`config.mk`:
```
export PLATFORM = ihp-sg13g2
export DESIGN_NAME = dbg_ctrlr
export DESIGN_NICKNAME = d
export VERILOG_FILES = /design/src/rtl/dbg_ctrlr.sv
export SDC_FILE = /design/constraint.sdc
export NUM_CORES = 1
export LEC_CHECK = 0
export BUFFER_PORTS_ARGS = -buffer_cell sg13g2_buf_2
export CAP_MARGIN = 25
export CELL_PAD_IN_SITES_DETAIL_PLACEMENT = 0
export CELL_PAD_IN_SITES_GLOBAL_PLACEMENT = 1
export CORE_UTILIZATION = 40
export CTS_CLUSTER_SIZE = 6
export DETAILED_ROUTE_END_ITERATION = 16
export GPL_ROUTABILITY_DRIVEN = 0
export PLACE_DENSITY_LB_ADDON = 0.1
export SLEW_MARGIN = 25
export SYNTH_ARGS = -nofsm -noshare
export SYNTH_HDL_FRONTEND = slang
export SYNTH_SLANG_ARGS = --single-unit
```
`constraint.sdc`:
```
create_clock -name clk -period 2.35 [get_ports clk]
set_input_delay 0.47 -clock clk [delete_from_list [all_inputs] [get_ports clk]]
set_output_delay 0.47 -clock clk [all_outputs]
set_load 0.02 [all_outputs]
```
`src/rtl/dbg_ctrlr.sv`:
```
// ============================================================================
// Module      : dbg_ctrlr
// Description : Debug controller that turns decoded debug commands into MCU
//               pause/resume/reset/access handshakes and keeps a breakpoint table.
// Revision    : 1.0 - initial release
// ============================================================================
`default_nettype none

module dbg_ctrlr #(
    parameter int NUM_BP  = 8,
    parameter int ADDR_W  = 32,
    parameter int DATA_W  = 32,
    parameter int TIMEOUT = 1024
) (
    input  logic              clk,
    input  logic              reset_n,
    input  logic [3:0]        debug_fn,
    input  logic [ADDR_W-1:0] addr,
    input  logic [DATA_W-1:0] d_in,
    input  logic              in_valid,
    output logic              ctrlr_busy,
    input  logic [ADDR_W-1:0] pc,
    input  logic              mcu_busy,
    input  logic [DATA_W-1:0] d_rd,
    output logic              pause,
    output logic              resume,
    output logic              mcu_reset,
    output logic              mem_rd,
    output logic              mem_wr,
    output logic              rf_rd,
    output logic              rf_wr,
    output logic [ADDR_W-1:0] mcu_addr,
    output logic [DATA_W-1:0] mcu_d_in,
    output logic              out_valid,
    output logic [DATA_W-1:0] rd_data,
    output logic              rd_valid,
    output logic              err,
    output logic              paused,
    output logic [4:0]        bp_count
);

    localparam int c_IDX_W   = (NUM_BP > 1) ? $clog2(NUM_BP) : 1;
    localparam int c_TIMER_W = $clog2(TIMEOUT + 1);

    localparam logic [3:0] c_FN_PAUSE  = 4'd0;
    localparam logic [3:0] c_FN_RESUME = 4'd1;
    localparam logic [3:0] c_FN_STEP   = 4'd2;
    localparam logic [3:0] c_FN_RESET  = 4'd3;
    localparam logic [3:0] c_FN_STATUS = 4'd4;
    localparam logic [3:0] c_FN_BP_ADD = 4'd5;
    localparam logic [3:0] c_FN_BP_RM  = 4'd6;
    localparam logic [3:0] c_FN_MEM_RD = 4'd7;
    localparam logic [3:0] c_FN_MEM_WR = 4'd8;
    localparam logic [3:0] c_FN_REG_RD = 4'd9;
    localparam logic [3:0] c_FN_REG_WR = 4'd10;

    typedef enum logic [2:0] {
        S_IDLE          = 3'd0,
        S_WAIT_PAUSE    = 3'd1,
        S_WAIT_RESUME   = 3'd2,
        S_WAIT_STEP_RUN = 3'd3,
        S_WAIT_RESET    = 3'd4,
        S_WAIT_ACCESS   = 3'd5
    } state_t;

    state_t                 r_state;
    logic [ADDR_W-1:0]      r_bp_addr [NUM_BP];
    logic [NUM_BP-1:0]      r_bp_valid;
    logic [4:0]             r_bp_count;
    logic                   r_paused;
    logic                   r_pause, r_resume, r_mcu_reset;
    logic                   r_mem_rd, r_mem_wr, r_rf_rd, r_rf_wr;
    logic [ADDR_W-1:0]      r_mcu_addr;
    logic [DATA_W-1:0]      r_mcu_d_in;
    logic [DATA_W-1:0]      r_rd_data;
    logic                   r_rd_valid;
    logic                   r_err;
    logic                   r_seen_busy;
    logic [c_TIMER_W-1:0]   r_timer;
    logic                   r_sup_valid;
    logic [ADDR_W-1:0]      r_sup_pc;

    logic [NUM_BP-1:0]      w_pc_match;
    logic [NUM_BP-1:0]      w_addr_match;
    logic                   w_free_found;
    logic [c_IDX_W-1:0]     w_free_idx;
    logic                   w_suppressed;
    logic                   w_hit;
    logic                   w_accept;
    logic                   w_done;
    logic                   w_tmo;

    always_comb begin
        w_pc_match   = '0;
        w_addr_match = '0;
        for (int i = 0; i < NUM_BP; i++) begin
            w_pc_match[i]   = r_bp_valid[i] && (r_bp_addr[i] == pc);
            w_addr_match[i] = r_bp_valid[i] && (r_bp_addr[i] == addr);
        end
    end

    // Scan downwards so the lowest free slot is the one that sticks.
    always_comb begin
        w_free_found = 1'b0;
        w_free_idx   = '0;
        for (int i = NUM_BP - 1; i >= 0; i--) begin
            if (!r_bp_valid[i]) begin
                w_free_found = 1'b1;
                w_free_idx   = c_IDX_W'(i);
            end
        end
    end

    // The PC we last paused at cannot re-trigger until the MCU moves on.
    assign w_suppressed = r_sup_valid && (pc == r_sup_pc);
    assign w_hit        = (r_state == S_IDLE) && !r_paused && (|w_pc_match) && !w_suppressed;
    assign ctrlr_busy   = (r_state != S_IDLE) || w_hit;
    assign w_accept     = in_valid && !ctrlr_busy;
    assign w_done       = r_seen_busy && !mcu_busy;
    assign w_tmo        = (r_timer == c_TIMER_W'(TIMEOUT - 1)) && !w_done;

    always_ff @(posedge clk) begin
        if (!reset_n) begin
            r_state     <= S_IDLE;
            r_bp_valid  <= '0;
            r_bp_count  <= '0;
            r_paused    <= 1'b0;
            r_pause     <= 1'b0;
            r_resume    <= 1'b0;
            r_mcu_reset <= 1'b0;
            r_mem_rd    <= 1'b0;
            r_mem_wr    <= 1'b0;
            r_rf_rd     <= 1'b0;
            r_rf_wr     <= 1'b0;
            r_mcu_addr  <= '0;
            r_mcu_d_in  <= '0;
            r_rd_data   <= '0;
            r_rd_valid  <= 1'b0;
            r_err       <= 1'b0;
            r_seen_busy <= 1'b0;
            r_timer     <= '0;
            r_sup_valid <= 1'b0;
            r_sup_pc    <= '0;
            for (int i = 0; i < NUM_BP; i++) begin
                r_bp_addr[i] <= '0;
            end
        end else begin
            r_rd_valid <= 1'b0;
            r_err      <= 1'b0;
            if (r_sup_valid && !w_suppressed) begin
                r_sup_valid <= 1'b0;
            end

            if (r_state == S_IDLE) begin
                r_seen_busy <= 1'b0;
                r_timer     <= '0;
                if (w_hit) begin
                    r_state <= S_WAIT_PAUSE;
                    r_pause <= 1'b1;
                end else if (w_accept) begin
                    case (debug_fn)
                        c_FN_PAUSE: begin
                            r_state <= S_WAIT_PAUSE;
                            r_pause <= 1'b1;
                        end
                        c_FN_RESUME: begin
                            r_state  <= S_WAIT_RESUME;
                            r_resume <= 1'b1;
                        end
                        c_FN_STEP: begin
                            if (r_paused) begin
                                r_state  <= S_WAIT_STEP_RUN;
                                r_resume <= 1'b1;
                            end else begin
                                r_err <= 1'b1;
                            end
                        end
                        c_FN_RESET: begin
                            r_state     <= S_WAIT_RESET;
                            r_mcu_reset <= 1'b1;
                        end
                        c_FN_STATUS: begin
                            r_rd_data  <= DATA_W'({r_bp_count, r_paused});
                            r_rd_valid <= 1'b1;
                        end
                        c_FN_BP_ADD: begin
                            if (|w_addr_match) begin
                                r_bp_count <= r_bp_count;
                            end else if (w_free_found) begin
                                r_bp_addr[w_free_idx]  <= addr;
                                r_bp_valid[w_free_idx] <= 1'b1;
                                r_bp_count             <= r_bp_count + 5'd1;
                            end else begin
                                r_err <= 1'b1;
                            end
                        end
                        c_FN_BP_RM: begin
                            if (|w_addr_match) begin
                                r_bp_valid <= r_bp_valid & ~w_addr_match;
                                r_bp_count <= r_bp_count - 5'd1;
                            end else begin
                                r_err <= 1'b1;
                            end
                        end
                        c_FN_MEM_RD, c_FN_MEM_WR, c_FN_REG_RD, c_FN_REG_WR: begin
                            if (r_paused) begin
                                r_state    <= S_WAIT_ACCESS;
                                r_mcu_addr <= addr;
                                r_mcu_d_in <= d_in;
                                r_mem_rd   <= (debug_fn == c_FN_MEM_RD);
                                r_mem_wr   <= (debug_fn == c_FN_MEM_WR);
                                r_rf_rd    <= (debug_fn == c_FN_REG_RD);
                                r_rf_wr    <= (debug_fn == c_FN_REG_WR);
                            end else begin
                                r_err <= 1'b1;
                            end
                        end
                        default: r_err <= 1'b1;
                    endcase
                end
            end else if (w_done || w_tmo) begin
                r_state     <= S_IDLE;
                r_pause     <= 1'b0;
                r_resume    <= 1'b0;
                r_mcu_reset <= 1'b0;
                r_mem_rd    <= 1'b0;
                r_mem_wr    <= 1'b0;
                r_rf_rd     <= 1'b0;
                r_rf_wr     <= 1'b0;
                r_seen_busy <= 1'b0;
                r_timer     <= '0;
                if (w_tmo) begin
                    r_err <= 1'b1;
                end else begin
                    case (r_state)
                        S_WAIT_PAUSE: begin
                            r_paused    <= 1'b1;
                            r_sup_valid <= 1'b1;
                            r_sup_pc    <= pc;
                        end
                        S_WAIT_RESUME, S_WAIT_RESET: r_paused <= 1'b0;
                        S_WAIT_STEP_RUN: begin
                            r_paused <= 1'b0;
                            r_state  <= S_WAIT_PAUSE;
                            r_pause  <= 1'b1;
                        end
                        S_WAIT_ACCESS: begin
                            if (r_mem_rd || r_rf_rd) begin
                                r_rd_data  <= d_rd;
                                r_rd_valid <= 1'b1;
                            end
                        end
                        default: r_paused <= r_paused;
                    endcase
                end
            end else begin
                if (mcu_busy) begin
                    r_seen_busy <= 1'b1;
                end
                r_timer <= r_timer + c_TIMER_W'(1);
            end
        end
    end

    assign pause     = r_pause;
    assign resume    = r_resume;
    assign mcu_reset = r_mcu_reset;
    assign mem_rd    = r_mem_rd;
    assign mem_wr    = r_mem_wr;
    assign rf_rd     = r_rf_rd;
    assign rf_wr     = r_rf_wr;
    assign out_valid = r_pause | r_resume | r_mcu_reset | r_mem_rd | r_mem_wr | r_rf_rd | r_rf_wr;
    assign mcu_addr  = r_mcu_addr;
    assign mcu_d_in  = r_mcu_d_in;
    assign rd_data   = r_rd_data;
    assign rd_valid  = r_rd_valid;
    assign err       = r_err;
    assign paused    = r_paused;
    assign bp_count  = r_bp_count;

endmodule

`default_nettype wire

```
# ---- Yosys cells after proc, flatten, opt, wreduce, memory -nomap -nowiden
# Memory sizes are Yosys's and may differ from the RTL's.
# Cells that the tools add are included.
dict set report word_totals {
  wordCells 264
  ram_bits 256
  output_inout_bits 113
  regBits 167
  memories 1
}
dict set report op_classes {
  addsub 3
  n_mux 116
  n_eq_ne 50
  n_reduce_logical 59
  n_bitwise 13
  n_lt_le_gt_ge 2
}
# memory words word_bits read_ports rd_ports_with_merged_regs write_ports line_no
set mem_list {}
lappend mem_list {r_bp_addr 8 32 8 0 8 67} ;# logic [ADDR_W-1:0] r_bp_addr [NUM_BP];
# op n
set ops {}
lappend ops {{$eq A32 B32 Y1} 17}
lappend ops {{$mux W32} 9}
lappend ops {{$mux W1} 79}
lappend ops {{$mux W3} 15}
lappend ops {{$reduce_or A32 Y1} 1}
lappend ops {{$logic_and A1 B1 Y1} 25}
lappend ops {{$mux W8} 3}
lappend ops {{$reduce_and A5 Y1} 4}
lappend ops {{$eq A4 B3 Y1 const B} 4}
lappend ops {{$pmux W8 S2} 1}
lappend ops {{$reduce_or A8 Y1} 2}
lappend ops {{$mux W5} 3}
lappend ops {{$pmux W3 S5} 1}
lappend ops {{$reduce_and A7 Y1} 2}
lappend ops {{$eq A4 B4 Y1 const B} 3}
lappend ops {{$ne A2 B2 Y1 const B} 6}
lappend ops {{$reduce_and A4 Y1} 3}
lappend ops {{$add A11 B1 Y11 const B} 1}
lappend ops {{$eq A11 B10 Y1 const B} 1}
lappend ops {{$pmux W5 S2} 1}
lappend ops {{$reduce_bool A2 Y1} 5}
lappend ops {{$and A8 B8 Y8} 1}
lappend ops {{$eq A4 B2 Y1 const B} 2}
lappend ops {{$ne A2 B1 Y1 const B} 4}
lappend ops {{other kinds (29)} 50}

# ---- Logic depth before layout (Yosys ltp)
# Gate-level depths: netlist (run 1).
dict set report logic_depth {
  word_depth 18
  ltp_mapped 14
  depth_no_buf 9
}

# ---- Least setup slack after synthesis (run 1)
# No wires, ideal clock.
dict set report synth_timing {
  path_kind {in2reg}
  startpoint {input addr[21]}
  endpoint {memory r_bp_addr[3][10]}
  required_time_ps 2232
  setup_slack_ps 182
  setup_time_ps 118
  cell_stages 13
  arrival_time_ps 2050
  cell_sequence {buf_8 xor2_1 nor4_1 nand4_1 or4_1 nand4_1 o21ai_1 a221oi_1 buf_8 nand4_1 buf_4 buf_16 mux2_1}
}
# item line_no
set synth_lines {}
lappend synth_lines {{from (decl)} 18} ;# input logic [ADDR_W-1:0] addr,
lappend synth_lines {{to (decl)} 67}

==> run summary, run 1 <==
total track usage = 12.0%
initial antenna violation count = 0
Synth cell types = 32
hold slack = 279 ps
failing checks = max-fanout violations, negative setup slack
Routed Antenna Nets = 0
final hold viol count = 0
TritonCTS clock tree = built
top-count cell post-synth = dfrbpq_1
Crit Path Max Fanout = 8
post-route design area = 62,100 sq um
first-pass GRT wire length = 189,000 um
Slew Limit Fails = 0
yosys warns = 1
drt pass-1 iters = 5
Pint = 16.4 mW
clock share of power = 43.6%
Leak = 3860 nW
total global routing overflow = 0
Worst Slack Setup Final = -319 ps
max-cap violation count = 0
Vias = 21,400
ANT cells = 0
Worst slew margin = 84.2%
Iteration-0 DRC Markers = 1,220
Peak VDD IR = 13,900 uV
area delta synth->final = 30.8%
Post-Route Setup TNS = -64,100 ps
CTS buffer count = 88
register area share after synthesis = 43.6%
area share of the largest cell type after synthesis = 43.6%
Switching Share = 17.7%
status = complete, but fails checks
number of vias per cell = 5.67
Std-Cell Rows = 90
mux cell area share after synthesis = 12.6%
number of port buffers = 248
syn avg cell area = 18.6 sq um
compound-gate portion of the synthesized area = 2.70%
drt total wl = 134,000 um
Die ar. = 144,000 sq um
Slowest cell on crit path = nand4_1
f_max = 375 MHz
RSZ-0062 raised after global routing = true
Logic pwr share = 7.1%
Die Span X = 380 um
flops & latches, synth = 423
die height = 380 um
H-tree depth = 4
Placed Area = 56,100 sq um
vias in the first global route = 22,200
Mapped Area = 47,500 sq um
DPL Wire Length = 110,000 um
Simple-Gate Fraction of Synth Area = 16.7%
clock sinks = 423
crit path capture type = register
Flop pwr share = 49.3%
Tcrit/Tclk final = 114%
Top Ports = 249
Yosys top cell by area = dfrbpq_1
Switching Power = 3.53 mW
crit path time final = 2670 ps
CTS root buffer = buf_16
Tot Pwr = 19.9 mW
Initial Util = 40.6%
CP arrival = 2900 ps
fraction of layout cells with a size suffix above 1 = 17.5%
# setup viols final = 263
wire per inst = 35.6 um
Critical Path Max Stage Delay = 220 ps
NumNets Final = 3,899
clk buf depth = 3
worst skew pair latency = 350 ps
Clock Pin Slew Worst Setup and Hold Paths = 20 ps
core area = 117,000 sq um
Remaining DRCs = 0
TAP cells = 0
largest family of logic cells by synthesized area = simple AND/OR/NAND/NOR gates
worst slack, placed = -990 ps
post-synthesis xor/xnor area fraction = 16.6%
worst-path cell chain = buf_2 > buf_2 > xnor2_1 > nand4_1 > nor3_2 > nand4_1 > buf_2 > nand4_1 > o21ai_1 > a221oi_1 > buf_2 > buf_1 > nand4_1 > buf_8 > buf_8 > buf_8 > mux2_1
CP startpoint kind = input port
Setup CP Type = input port to register
Setup Skew = 29.8 ps
largest net degree at the start of global routing = 17
worst-margin pin slew = 396 ps
max-fanout violation count = 1
power density cells = 321 nW/um^2
most instantiated cells after synthesis = dfrbpq_1 (423), xnor2_1 (351), and2_1 (334), mux2_1 (331), xor2_1 (192)
leading post-synthesis cells by cell area = dfrbpq_1 (44%), mux2_1 (13%), xnor2_1 (11%)
Worst Path Required = 2590 ps
HP Class = input port to register
Main synth FF type = dfrbpq_1
Mapped Cells = 2,559
[metrics by stage]
step	utilization, %	instances
after floorplan	-	2981
after global placement	47.9	3622
after detailed placement	47.9	3622
after CTS	52.8	3761
after global routing	53.1	3771
final	53.1	3771
[routing by layer]
metal	wire length, um	track usage, %	vias to the layer above
Metal5	2	0	-
Metal4	4380	0.372	2
Metal1	-	-	10900
Metal3	59000	19.2	467
Metal2	71100	29.4	10000
[cell type report]
type,instances,area [sq um]
Clock buffer,98,4420
Fill cell,6533,54900
Inverter,23,125
Multi-Input combinational cell,1872,23200
Sequential cell,423,20700
Tie cell,423,3070
Timing Repair Buffer,932,10600
[cells in the final DEF (no fill, tap or decap), drive strengths merged, types with 73 or more instances in the layout]
| cell | count |
|---|---|
| buf | 1030 |
| tiehi | 423 |
| dfrbpq | 423 |
| xnor2 | 351 |
| and2 | 334 |
| mux2 | 331 |
| xor2 | 192 |
| nand2 | 157 |
| nand4 | 110 |
| nor4 | 73 |
[registers in the layout, summed over array words and instances (netlist names)]
register	flops
err	1
paused	1
bp_count	5
mcu_d_in	32
r_state	3
r_seen_busy	1
rd_valid	1
rf_rd	1
mcu_addr	32
r_sup_pc	32
resume	1
r_sup_valid	1
r_timer	11
mem_wr	1
rf_wr	1
mem_rd	1
r_bp_valid	8
pause	1
mcu_reset	1
rd_data	32
r_bp_addr	256
[power by group through the flow]
stage	Sequential [mW]	Combinational [mW]	Clock, mW
after global routing	9.82	1.52	9.06
after detailed placement	9.90	1.35	0
final	9.83	1.41	8.69
after global placement	9.90	1.35	0
after CTS	9.82	1.39	8.75
after floorplan	9.89	0.758	0
[worst max-delay path, delay by kind of cell]
family          cells  cell delay (ps)
buf+inv             8             1000
mux                 1              130
compound gates      2              310
xor+xnor            1              180
simple gates        5              780
[path summary, 6_finish.rpt]
check                                                 endpoint  slack [ps]  cells past startpoint                           start
worst max-delay path            r_bp_addr[0][23]$_SDFFCE_PN0P_        -320                     17                         addr[0]
worst min-delay path                  rd_data[20]$_SDFFE_PN0P_         280                      3                        d_rd[20]
worst max register to register  r_bp_addr[0][23]$_SDFFCE_PN0P_        -230                     15  r_bp_addr[6][18]$_SDFFCE_PN0P_
worst min register to register          r_timer[10]$_SDFF_PP0_         290                      1          r_timer[10]$_SDFF_PP0_
[logic make-up after synthesis]
group / count (synthesis)
xor gates and xnor gates: 543
other: 1
and+or+nand+nor: 862
DFF: 423
AOI/OAI and AO/OA: 136
buffers and inverters: 263
muxes: 331
[what timing repair did]
action                                  in CTS  in global routing
hold buffers                                 0                  0
endpoints found under the setup margin     283                297
setup buffers                               43                 18
resized for setup                           92                 48
pin swaps                                   46                 37
Note: power is estimated with default switching activity, not from simulation.
==> inputs of run 2 (changes only) <==
BUFFER_PORTS_ARGS = not set   (was -buffer_cell sg13g2_buf_2)
CELL_PAD_IN_SITES_DETAIL_PLACEMENT = not set   (was 0)
CELL_PAD_IN_SITES_GLOBAL_PLACEMENT = not set   (was 1)
CORE_MARGIN = 20   (was not set)
DONT_BUFFER_PORTS = 1   (was not set)
PLACE_DENSITY_LB_ADDON = not set   (was 0.1)
==> run summary, run 2 (synthesis gave the netlist of run 1 again) <==
status = complete, but fails checks
failing checks = max-fanout violations
reg2reg start = r_bp_addr[2][4]$_SDFFCE_PN0P_
ANT cells = 0 (unchanged)
Setup Skew = 15.5 ps (-14.3 ps)
f_max = 429 MHz (+15%)
FF-to-FF End = r_bp_valid[2]$_SDFFE_PN0P_
Leak = 4270 nW (+10%)
worst skew pair latency = 340 ps (about the same)
total track usage = 10.7% (-1.3 points)
Remaining DRCs = 0 (unchanged)
CP Depth = 21 (+4)
TAP cells = 0 (unchanged)
most frequent cells in the layout = tiehi (423), dfrbpq_1 (407), xnor2_1 (351)
Die Span X = 385 um (+1.3%)
Clock Pin Slew Worst Setup and Hold Paths = 20 ps (about the same)
RSZ-0062 raised after global routing = true
HP Class = input port to register
core area = 117,000 sq um (unchanged)
DPL Wire Length = 83,900 um (-24%)
CTS buffer count = 88 (unchanged)
R2R Setup Slk = 20 ps (+250 ps)
CP startpoint kind = register
crit path capture type = register
fraction of layout cells with a size suffix above 1 = 7.28% (-10 points)
number of port buffers = 0 (-100%)
flip-flop count of the largest register after layout = 256 (unchanged)
max-cap violation count = 0 (unchanged)
clk buf depth = 3 (unchanged)
drt total wl = 125,000 um (-7.0%)
final hold viol count = 0 (unchanged)
Setup CP Type = register to register
NumNets Final = 3,231 (-17%)
number of vias per cell = 6.36 (+12%)
drt pass-1 iters = 4 (-1)
Worst Path Required = 2540 ps (-50 ps)
Hold Buf Count CTS = 0 (unchanged)
worst path bufs/invs = 15 (+7)
Top reg by flops = r_bp_addr
max-fanout violation count = 1 (unchanged)
Slowest cell on crit path = dfrbpq_2
area delta synth->final = 14.8%
CP endpoint = r_bp_valid[2]$_SDFFE_PN0P_
reg2reg path depth = 21 (+6)
Vias = 19,700 (-7.7%)
Worst slew margin = 65.4% (-19 points)
Worst path most repeated cell = buf_1
Top Ports = 249 (unchanged)
Slew Limit Fails = 0 (unchanged)
first-pass GRT wire length = 174,000 um (-8.1%)
CP arrival = 2520 ps (-380 ps)
TritonCTS clock tree = built
crit path time final = 2330 ps (-341 ps)
Peak VDD IR = 7840 uV (-43%)
worst-margin pin slew = 867 ps (+470 ps)
Critical Path Max Stage Delay = 200 ps (-20 ps)
# setup viols final = 0 (-100%)
commonest non-fill, non-tap cell in the layout = tiehi
Routed Antenna Nets = 0 (unchanged)
Initial Util = 40.6% (unchanged)
worst setup path start = r_bp_addr[2][4]$_SDFFCE_PN0P_
Crit Path Max Fanout = 3 (-5)
worst slack, placed = -245 ps (+745 ps)
total global routing overflow = 0 (unchanged)
Iteration-0 DRC Markers = 1,517 (+24%)
H-tree depth = 4 (unchanged)
largest net degree at the start of global routing = 364 (+347)
Tcrit/Tclk final = 99.1% (-14 points)
worst-path cell chain = xnor2_1 > nand4_1 > nor4_2 > buf_1 > buf_1 > buf_1 > buf_1 > buf_1 > buf_1 > buf_1 > buf_1 > buf_1 > buf_1 > buf_1 > buf_1 > buf_1 > buf_1 > buf_1 > nand4_1 > o21ai_1 > a21oi_1
Post-Route Setup TNS = 0 ps (+64,100 ps)
CTS root buffer = buf_16
placed insts = 2,959 (-18%)
power density cells = 351 nW/um^2 (+9.3%)
Worst Slack Setup Final = 21.6 ps (+341 ps)
vias in the first global route = 19,300 (-13%)
Largest delay share family, worst path = buffers and inverters
clock sinks = 423 (unchanged)
Die ar. = 148,000 sq um (+2.7%)
wire per inst = 40.3 um (+13%)
Std-Cell Rows = 90 (unchanged)
initial antenna violation count = 0 (unchanged)
non-filler cells, final = 3,103 (-18%)
die height = 385 um (+1.3%)
Layout fillers = 6,613 (+1.2%)
## run 2: through the flow
stage	instance area (sq um)	total power, mW	utilization [%]	hold WS (ps)
CTS	53600	19.1	45.8	148
global route	54500	19.5	46.6	153
detailed placement	49100	10.5	41.9	289
global placement	49100	10.5	41.9	280
finish	54500	19.1	46.6	234
floorplan	50600	10.6	-	269
## run 2: layout make-up
| cell class | instances | area (sq um) | share of cell area, % |
|---|---|---|---|
| multi-input combinational | 1872 | 23300 | 42.7 |
| sequential | 423 | 20800 | 38.0 |
| clock buffer | 98 | 4420 | 8.11 |
| tie | 423 | 3070 | 5.63 |
| timing repair buffer | 264 | 2860 | 5.25 |
| inverter | 23 | 125 | 0.230 |
## run 2: what timing repair did
| action | 4_1_cts | 5_1_grt |
|---|---|---|
| cloned | 0 | 0 |
| setup endpoints to repair | 1 | 257 |
| resized for setup | 8 | 70 |
| setup buffers | 2 | 47 |
| pin swaps | 11 | 41 |
## run 2: worst min-delay path by stage
stage	depth (start not counted)	to	startpoint	slack, ps
final	2	rd_data[13]$_SDFFE_PN0P_	d_rd[13]	230
after global routing	2	rd_data[19]$_SDFFE_PN0P_	d_rd[19]	150
after CTS	2	rd_data[15]$_SDFFE_PN0P_	d_rd[15]	150
after detailed placement	1	r_timer[10]$_SDFF_PP0_	r_timer[10]$_SDFF_PP0_	290
after global placement	1	r_timer[10]$_SDFF_PP0_	r_timer[10]$_SDFF_PP0_	280
after floorplan	1	r_timer[10]$_SDFF_PP0_	r_timer[10]$_SDFF_PP0_	270
## run 2: layer usage
metal	up-vias	wire length, um	share of wire, %	GRT usage (%)
Metal1	9542	-	-	-
Metal2	9343	60400	48	24.5
Metal3	811	57500	46	18.1
Metal4	42	6470	5.2	0.673
Metal5	-	542	0.43	0.0893
## run 2: report_power, final
group | total, mW | switching [mW] | internal, mW
clock network | 8.68 | 2.66 | 6.01
registers | 9.83 | 0.0277 | 9.81
logic | 0.609 | 0.343 | 0.266
